[src/rtl/rr_scoreboard.sv]
// Register-read hazard scoreboard: per-register outstanding-write counters drive RR_stall.
// Optional RR_SCOREBOARD_WB_BYPASS_EN lets a consumer issue in its last producer's WB cycle.
module rr_scoreboard #(
  parameter int unsigned NUM_REGS = 8,
  parameter int unsigned IDX_W    = 3,
  parameter int unsigned CNT_W    = 2
) (
  input  logic                clk,
  input  logic                rst,
  input  logic                issue_valid,
  input  logic [IDX_W-1:0]    src1_idx,
  input  logic [IDX_W-1:0]    src2_idx,
  input  logic                src2_is_imm,
  input  logic                dst_we,
  input  logic [IDX_W-1:0]    dst_idx,
  input  logic                flush,
  input  logic                we,
  input  logic [IDX_W-1:0]    widx,
  output logic                RR_stall,
  output logic                issue_fire,
  output logic [NUM_REGS-1:0] pending_mask,
  output logic                sb_err
);

  localparam logic [CNT_W-1:0] CNT_MAX = '1;
  localparam logic [CNT_W-1:0] CNT_ONE = CNT_W'(1);

  logic [CNT_W-1:0]    cnt [NUM_REGS];
  logic [NUM_REGS-1:0] busy;
  logic [NUM_REGS-1:0] wb_clear;
  logic [NUM_REGS-1:0] hit;
  logic [NUM_REGS-1:0] inc;
  logic [NUM_REGS-1:0] dec;
  logic                haz;

  always_comb begin
    busy     = '0;
    wb_clear = '0;
    for (int unsigned i = 0; i < NUM_REGS; i++) begin
      busy[i] = (cnt[i] != '0);
`ifdef RR_SCOREBOARD_WB_BYPASS_EN
      // Last outstanding write lands this cycle; regfile write-through supplies the value.
      wb_clear[i] = we && (widx == IDX_W'(i)) && (cnt[i] == CNT_ONE);
`else
      wb_clear[i] = 1'b0;
`endif
    end
    hit = busy & ~wb_clear;
  end

  always_comb begin
    haz = hit[src1_idx]
        | (~src2_is_imm & hit[src2_idx])
        | (dst_we & (cnt[dst_idx] == CNT_MAX));
    RR_stall   = issue_valid & haz & ~flush;
    issue_fire = issue_valid & ~haz & ~flush;
  end

  always_comb begin
    inc = '0;
    dec = '0;
    for (int unsigned r = 0; r < NUM_REGS; r++) begin
      inc[r] = issue_fire & dst_we & (dst_idx == IDX_W'(r));
      dec[r] = we & (widx == IDX_W'(r)) & busy[r];
    end
  end

  always_ff @(posedge clk or posedge rst) begin
    if (rst) begin
      for (int unsigned r = 0; r < NUM_REGS; r++) cnt[r] <= '0;
    end else if (flush) begin
      for (int unsigned r = 0; r < NUM_REGS; r++) cnt[r] <= '0;
    end else begin
      for (int unsigned r = 0; r < NUM_REGS; r++) begin
        // Saturation is enforced by the dst==MAX stall, so inc never sees a full counter.
        case ({inc[r], dec[r]})
          2'b10:   cnt[r] <= cnt[r] + CNT_ONE;
          2'b01:   cnt[r] <= cnt[r] - CNT_ONE;
          default: cnt[r] <= cnt[r];
        endcase
      end
    end
  end

  always_ff @(posedge clk or posedge rst) begin
    if (rst) begin
      sb_err <= 1'b0;
    end else if (!flush && we && !busy[widx]) begin
      sb_err <= 1'b1;
    end
  end

  assign pending_mask = busy;

endmodule

[config.mk]
export PLATFORM = ihp-sg13g2
export DESIGN_NAME = rr_scoreboard
export DESIGN_NICKNAME = d
export VERILOG_FILES = /design/src/rtl/rr_scoreboard.sv
export SDC_FILE = /design/constraint.sdc
export NUM_CORES = 1
export LEC_CHECK = 0
export BUFFER_PORTS_ARGS = -buffer_cell sg13g2_buf_2
export CORE_ASPECT_RATIO = 1.25
export CORE_UTILIZATION = 40
export CTS_CLUSTER_DIAMETER = 150
export DETAILED_ROUTE_END_ITERATION = 16
export PLACE_DENSITY_LB_ADDON = 0.05
export SYNTH_ARGS = -nofsm -noshare
export SYNTH_HDL_FRONTEND = slang
export SYNTH_SLANG_ARGS = --single-unit
export TNS_END_PERCENT = 30
[constraint.sdc]
create_clock -name clk -period 1.85 [get_ports clk]
set_input_delay 0.37 -clock clk [delete_from_list [all_inputs] [get_ports clk]]
set_output_delay 0.37 -clock clk [all_outputs]
set_load 0.01 [all_outputs]
==> results of run 1 <==
[cell families after synthesis]
logic type             after synthesis  synth area share
buffers and inverters               24            0.0785
and+or+nand+nor                    102             0.375
DFF                                 17             0.311
AOI/OAI and AO/OA                   40             0.158
muxes                                7            0.0772
[registers in the layout (all words and copies together) (netlist names)]
signal and cells:
cnt 16, sb_err 1
[through the flow]
| stage | hold WS, ps | power [mW] |
|---|---|---|
| floorplan | 291 | 0.566 |
| detailed placement | 276 | 0.594 |
| global placement | 274 | 0.592 |
| global route | 296 | 0.819 |
| finish | 285 | 0.792 |
| CTS | 288 | 0.794 |
[power by group]
group	internal, mW	switching, mW
clock	0.104	0.0986
combinational	0.0426	0.0506
sequential	0.494	0.00120
[worst paths after layout]
path	end
worst max-delay path	RR_stall
worst min register to register	sb_err$_DFFE_PP0P_
worst min-delay path	sb_err$_DFFE_PP0P_
worst max register to register	cnt[1]$_DFFE_PP0P_
min in group asynchronous	cnt[6]$_DFFE_PP0P_
max in group asynchronous	cnt[5]$_DFFE_PP0P_
[cells in the final DEF, fill, tap and decap left out, drive strengths merged, types with 9 or more instances in the layout]
cell type,synthesis,layout
a22oi,9,9
a21oi,16,16
nand3,14,14
nor2,20,20
nor4,16,16
dfrbpq,17,17
nand2,9,9
buf,9,50
or2,9,9
inv,15,18
[per-layer routing]
layer	GRT usage	up-vias	wire length [um]
Metal3	0.0975	18	2710
Metal1	-	795	-
Metal4	0	0	58
Metal5	0	-	0
Metal2	0.156	702	3040
[worst register-to-register path: cells and delay by family (launching register included)]
family,cells,stage delay (ps)
AND/OR/NAND/NOR,3,340
buffers and inverters,3,470
AO/OA/AOI/OAI,2,260
multiplexers,1,190
flip-flops,1,230
[area by class of cell]
| type | instances | area (um^2) | share of cell area |
|---|---|---|---|
| clock buffers | 5 | 72.6 | 0.0240 |
| multi-input cells | 149 | 1640 | 0.542 |
| clock inverters | 3 | 16.3 | 0.00541 |
| inverters | 15 | 81.6 | 0.0270 |
| flip-flops and latches | 17 | 833 | 0.276 |
| repair buffers | 45 | 381 | 0.126 |
==> flow_summary.json, run 1 <==
{
  "status": "completed",
  "grt_use_total": 0.0611,
  "cts_resized": 0,
  "num-fill-cells": 394,
  "final_area_um2": 3020,
  "slowest_stage": "dfrbpq_1",
  "synth_top_area_cell": "dfrbpq_1",
  "avgViaCountPerCell": 6.47,
  "place_inst": 225,
  "clock_sinks": 17,
  "clockBufferDepth": 2,
  "slew_violations": 0,
  "post-route-util": 0.479,
  "yosysMostFrequentCell": "dfrbpq_1",
  "crit_path_end_kind": "output pin",
  "fin_setup_tns_ps": 0,
  "place_area_um2": 2920,
  "die_x_um": 108,
  "fin_nets": 252,
  "crit_family": "simple AND/OR/NAND/NOR gates",
  "ys_ff_latch": 17,
  "cpPeakStageDelay_ps": 230,
  "postCtsSetupBuffers": 0,
  "synthCells": 190,
  "clock_skew_ps": 5.94,
  "cts_hold_buf": 0,
  "drc": 0,
  "synthTopCellsByArea": "dfrbpq_1 31%, mux4_1 5.7%, a21oi_1 5.4%",
  "synthTopCellsByCount": "17 x dfrbpq_1, 16 x a21oi_1, 15 x inv_1",
  "fin_cells": 234,
  "seq_area_frac_synth": 0.311,
  "cts_root_buffer": "buf_4",
  "ys_types": 29,
  "area_growth_pct": 12.7,
  "fin_ws_ps": 197,
  "grt_max_degree": 9,
  "grt_remaining_overflow": 0,
  "drtPass1Iterations": 4,
  "cap_violations": 0,
  "die_h_um": 127,
  "path_buf_inv": 2,
  "start_util": 0.425,
  "slew_headroom": 0.854,
  "cts_inserted_buffers": 5,
  "hpwl_mm": 4.79,
  "ios": 30,
  "worstMarginPinSlew_ps": 366,
  "grt_pass1_wl_mm": 9.42,
  "finalHoldViolations": 0,
  "path_clk_slew_ps": 50,
  "dpl_worst_slack_ps": 63.6,
  "hold_depth": 1,
  "syn_avg_cell_area_um2": 14.1,
  "yosysTopAreaCellShare": 0.311,
  "fmax_mhz": 605,
  "ff2ff_setup_slack_ps": 210,
  "grt_setup_unrepaired": "false",
  "ant_nets": 0,
  "cp_data_required_time_ps": 1480,
  "yosys_most_used_dff": "dfrbpq_1",
  "antenna_found_initial": 0,
  "dieArea_um2": 13700,
  "yosysWarnings": 1,
  "r2r_cells": 9,
  "wl_per_cell_um": 24.8,
  "tap_cells": 0,
  "placementRows": 23,
  "h-tree-depth": 2,
  "grt_pass1_vias": 1518,
  "post-route-period-util": 0.894,
  "port_buffers": 29,
  "core_um2": 6300,
  "timing.rr.start": "cnt[9]$_DFFE_PP0P_",
  "cts_tree": "done",
  "critPathMaxFanout": 5,
  "critical_path.cell_chain": "nor2_2, mux4_1, nand2_1, a221oi_1, buf_2, nand2_1, and2_1, buf_2",
  "min_from": "sb_err$_DFFE_PP0P_",
  "drive_above_1_share": 0.201,
  "setup_violations": 0,
  "hold_path_class": "reg -> reg",
  "syn-cell-area_um2": 2680,
  "start_kind": "register",
  "leakagePower_nw": 215,
  "wl_mm": 5.81,
  "insertedDiodeCount": 0,
  "drv_fanout": 0,
  "synth_fp_nets": 209,
  "ir_drop_mv": 2.68,
  "powerDensity_nw_per_um2": 262,
  "worstPathArrival_ps": 1280,
  "drt_iter0_markers": 51,
  "clock_latency_ps": 190,
  "cp-startpoint": "cnt[9]$_DFFE_PP0P_",
  "cp_num_cells": 8,
  "gp_congestion": 0.519,
  "fin_crit_ps": 1650,
  "via_count": 1515,
  "path_class": "reg -> out"
}
Note: power is estimated with default switching activity, not from simulation.
==> inputs of run 2 (changes only) <==
- REMOVE_ABC_BUFFERS: default -> 1
- SKIP_CTS_REPAIR_TIMING: default -> 1
==> flow_summary.json, run 2 (synthesis gave the netlist of run 1 again) <==
{
  "status": "completed",
  "cts_tree": "done",
  "critPathMaxFanout": 5,
  "layout_common_cells": "32 x buf_2, 18 x inv_1, 17 x dfrbpq_1",
  "ios": 30,
  "via_count": 1519,
  "slew_violations": 0,
  "largest_reg_flops": 16,
  "clock_sinks": 17,
  "cp_data_required_time_ps": 1480,
  "hpwl_mm": 4.87,
  "fmax_mhz": 580,
  "crit_path_end_kind": "output pin",
  "post-route-period-util": 0.931,
  "wl_mm": 6.06,
  "die_x_um": 108,
  "slew_headroom": 0.863,
  "place_area_um2": 2930,
  "h-tree-depth": 2,
  "dieArea_um2": 13700,
  "antenna_found_initial": 0,
  "start_kind": "register",
  "worstPathArrival_ps": 1350,
  "path_clk_slew_ps": 40,
  "clockPowerShare": 0.252,
  "drive_above_1_share": 0.209,
  "regMostFlops": "cnt",
  "grt_pass1_vias": 1550,
  "tap_cells": 0,
  "leakagePower_nw": 210,
  "placementRows": 23,
  "layout_commonest_cell": "buf_2",
  "path_class": "reg -> out",
  "final_area_um2": 3030,
  "wl_per_cell_um": 25.8,
  "avgViaCountPerCell": 6.46,
  "area_growth_pct": 13.1,
  "grt_use_metal2": 0.159,
  "top_regs": "cnt x16, sb_err x1",
  "dpl_worst_slack_ps": 56.6,
  "swShare": 0.188,
  "fin_crit_ps": 1720,
  "setup_violations": 0,
  "p_int_mw": 0.642,
  "cap_violations": 0,
  "grt_max_degree": 9,
  "ant_nets": 0,
  "p_sw_mw": 0.149,
  "drc": 0,
  "gp_congestion": 0.495,
  "finalHoldViolations": 0,
  "drt_iter0_markers": 128,
  "fin_ws_ps": 127,
  "drv_fanout": 0,
  "cts_inserted_buffers": 5,
  "die_h_um": 127,
  "grt_setup_unrepaired": "false",
  "ir_drop_mv": 2.70,
  "grt_pass1_wl_mm": 9.59,
  "drtPass1Iterations": 4,
  "port_buffers": 29,
  "insertedDiodeCount": 0,
  "start_util": 0.425,
  "fin_nets": 253,
  "core_um2": 6300,
  "cts_root_buffer": "buf_4",
  "clock_skew_ps": 3.22,
  "p_comb_frac": 0.121,
  "num-fill-cells": 410,
  "powerDensity_nw_per_um2": 261,
  "worstMarginPinSlew_ps": 343,
  "grtUsagemetal3": 0.0998,
  "metal4_usage": 0,
  "clockBufferDepth": 2,
  "seqPwrFrac": 0.627,
  "grt.busiest_layer": "Metal2",
  "grt_remaining_overflow": 0,
  "hold_path_class": "reg -> reg",
  "grt_use_total": 0.0625,
  "clock_latency_ps": 190
}
-- run 2: cell count changes in the layout (fill, tap and decap cells not counted) --
cell	before	now
buf_1	15	14
buf_2	30	32
-- run 2: final timing paths --
check / depth (start not counted) / slack (ps) / to / start
max: 8 / 130 / RR_stall / cnt[8]$_DFFE_PP0P_
min: 1 / 290 / sb_err$_DFFE_PP0P_ / sb_err$_DFFE_PP0P_
max reg2reg: 9 / 260 / cnt[4]$_DFFE_PP0P_ / cnt[8]$_DFFE_PP0P_
min reg2reg: 1 / 290 / sb_err$_DFFE_PP0P_ / sb_err$_DFFE_PP0P_
max in group asynchronous: 3 / 1130 / cnt[14]$_DFFE_PP0P_ / rst
min in group asynchronous: 2 / 420 / cnt[6]$_DFFE_PP0P_ / rst
-- run 2: power groups by stage --
| stage | Combinational, mW | Clock [mW] | Sequential (mW) |
|---|---|---|---|
| 2_1_floorplan | 0.0467 | 0 | 0.502 |
| 5_1_grt | 0.106 | 0.219 | 0.495 |
| 3_3_place_gp | 0.0918 | 0 | 0.502 |
| 3_5_place_dp | 0.0946 | 0 | 0.502 |
| 6_report | 0.0961 | 0.199 | 0.496 |
| 4_1_cts | 0.0946 | 0.203 | 0.496 |
-- run 2: routing by layer --
metal	vias up	wire length, um	part of all wire
Metal5	-	0	0
Metal4	0	142	0.023
Metal3	30	2730	0.45
Metal2	692	3190	0.53
Metal1	797	-	-
-- run 2: layout make-up --
type,count,area [um^2],area share
clock buffers,5,72.6,0.0239
repair buffers,46,392,0.129
inverters,15,81.6,0.0269
multi-input cells,149,1640,0.540
clock inverters,3,16.3,0.00539
flip-flops and latches,17,833,0.275
-- run 2: worst max-delay path, stage by stage, from the launching register on --
cell and delay [ps]:
dfrbpq_1 220, nor2_2 150, mux4_1 200, nand2_1 60, a221oi_1 170, buf_2 140
nand2_1 60, and2_1 80, buf_2 80
-- run 2: per-stage QoR --
step	util	instances	hold WS [ps]	setup TNS (ps)	power, mW
final	0.481	235	288	0	0.791
after global routing	0.481	235	301	0	0.820
after detailed placement	0.466	226	279	0	0.597
after global placement	0.466	226	275	0	0.594
after floorplan	-	181	291	-584	0.548
after CTS	0.480	234	288	0	0.793
==> inputs of run 3 (changes only) <==
- CORE_UTILIZATION: 40 -> 42
- CTS_BUF_LIST: default -> sg13g2_buf_4
- clock period: 1.85 -> 2.2 ns (I/O delays scaled with it)
==> flow_summary.json, run 3 (synthesis gave the netlist of run 1 again) <==
{
  "via_count": 1524,
  "post-route-util": 0.484,
  "wl_per_cell_um": 25.1,
  "path_clk_slew_ps": 50,
  "post-route-period-util": 0.903,
  "area_growth_pct": 11.6,
  "grt_remaining_overflow": 0,
  "setup_violations": 0,
  "grt_max_degree": 9,
  "fin_crit_ps": 1990,
  "wl_mm": 5.77,
  "critPathMaxFanout": 6,
  "path_class": "reg -> out",
  "critical_path.cell_chain": "nor2_1, mux4_1, nand2b_2, a221oi_1, buf_1, and3_1, buf_2",
  "start_kind": "register",
  "fmax_mhz": 503,
  "clock_skew_ps": 6.38,
  "dieArea_um2": 13200,
  "clockPowerShare": 0.258,
  "status": "completed",
  "regMostFlops": "cnt",
  "die_h_um": 124,
  "antenna_found_initial": 0,
  "largest_reg_flops": 16,
  "fin_nets": 248,
  "top_regs": "cnt x16, sb_err x1",
  "ios": 30,
  "grt_setup_unrepaired": "false",
  "gp_congestion": 0.455,
  "seqPwrFrac": 0.625,
  "cp_data_required_time_ps": 1760,
  "path_buf_inv": 2,
  "grt_pass1_vias": 1447,
  "grt_pass1_wl_mm": 9.16,
  "ir_drop_mv": 1.79,
  "cap_violations": 0,
  "worstPathArrival_ps": 1550,
  "p_int_mw": 0.538,
  "core_um2": 6180,
  "ant_nets": 0,
  "layout_commonest_cell": "buf_2",
  "cpPeakStageDelay_ps": 250,
  "p_total_mw": 0.667,
  "leakagePower_nw": 209,
  "hold_ws_ps": 297,
  "powerDensity_nw_per_um2": 223,
  "p_comb_frac": 0.116,
  "hpwl_mm": 4.73,
  "crit_family": "simple AND/OR/NAND/NOR gates",
  "drtPass1Iterations": 4,
  "cts_tree": "done",
  "slew_violations": 0,
  "fin_setup_tns_ps": 0,
  "clock_sinks": 17,
  "swShare": 0.193,
  "drt_iter0_markers": 91,
  "insertedDiodeCount": 0,
  "finalHoldViolations": 0,
  "drc": 0,
  "place_area_um2": 2900,
  "h-tree-depth": 2,
  "cts_root_buffer": "buf_4",
  "layout_common_cells": "29 x buf_2, 18 x inv_1, 17 x dfrbpq_1",
  "port_buffers": 29,
  "tap_cells": 0,
  "drive_above_1_share": 0.200,
  "slowest_stage": "a221oi_1",
  "clock_latency_ps": 190,
  "placementRows": 23,
  "avgViaCountPerCell": 6.63,
  "slew_headroom": 0.866,
  "cts_inserted_buffers": 5,
  "die_x_um": 106,
  "clockBufferDepth": 2,
  "hold_path_class": "reg -> reg",
  "start_util": 0.434,
  "drv_fanout": 0,
  "p_sw_mw": 0.128,
  "final_area_um2": 2990,
  "crit_path_end_kind": "output pin",
  "grt_use_total": 0.0643,
  "worstMarginPinSlew_ps": 336
}
[run 3: path summary, 6_finish.rpt]
kind	from	depth (start not counted)	slack [ps]	endpoint
setup / recovery	cnt[12]$_DFFE_PP0P_	7	210	issue_fire
hold / removal	sb_err$_DFFE_PP0P_	1	300	sb_err$_DFFE_PP0P_
setup reg to reg	cnt[12]$_DFFE_PP0P_	8	450	cnt[15]$_DFFE_PP0P_
hold reg to reg	sb_err$_DFFE_PP0P_	1	300	sb_err$_DFFE_PP0P_
max in group asynchronous	rst	3	1370	cnt[1]$_DFFE_PP0P_
min in group asynchronous	rst	2	520	cnt[7]$_DFFE_PP0P_
[run 3: power by group through the flow]
stage	Combinational [mW]	Sequential (mW)	Clock, mW
finish	0.0776	0.417	0.172
global route	0.0851	0.416	0.191
CTS	0.0773	0.417	0.177
detailed placement	0.0772	0.422	0
global placement	0.0757	0.422	0
floorplan	0.0393	0.422	0
[run 3: area by class of cell]
| type | count | area, um^2 |
|---|---|---|
| sequential | 17 | 833 |
| clock buffer | 5 | 72.6 |
| inverter | 15 | 81.6 |
| clock inverter | 3 | 16.3 |
| multi-input combinational | 149 | 1640 |
| fill | 381 | 3190 |
| timing repair buffer | 41 | 350 |
[run 3: through the flow]
step	cells	setup slack [ps]
after detailed placement	222	343
after global placement	222	383
after CTS	230	230
after global routing	230	95.3
final	230	214
after floorplan	181	23.1
[run 3: routing by layer]
| layer | global-route usage | routed length (um) | up-vias |
|---|---|---|---|
| Metal1 | - | - | 783 |
| Metal4 | 0 | 351 | 0 |
| Metal2 | 0.175 | 3250 | 685 |
| Metal3 | 0.0901 | 2170 | 56 |
| Metal5 | 0 | 0 | - |
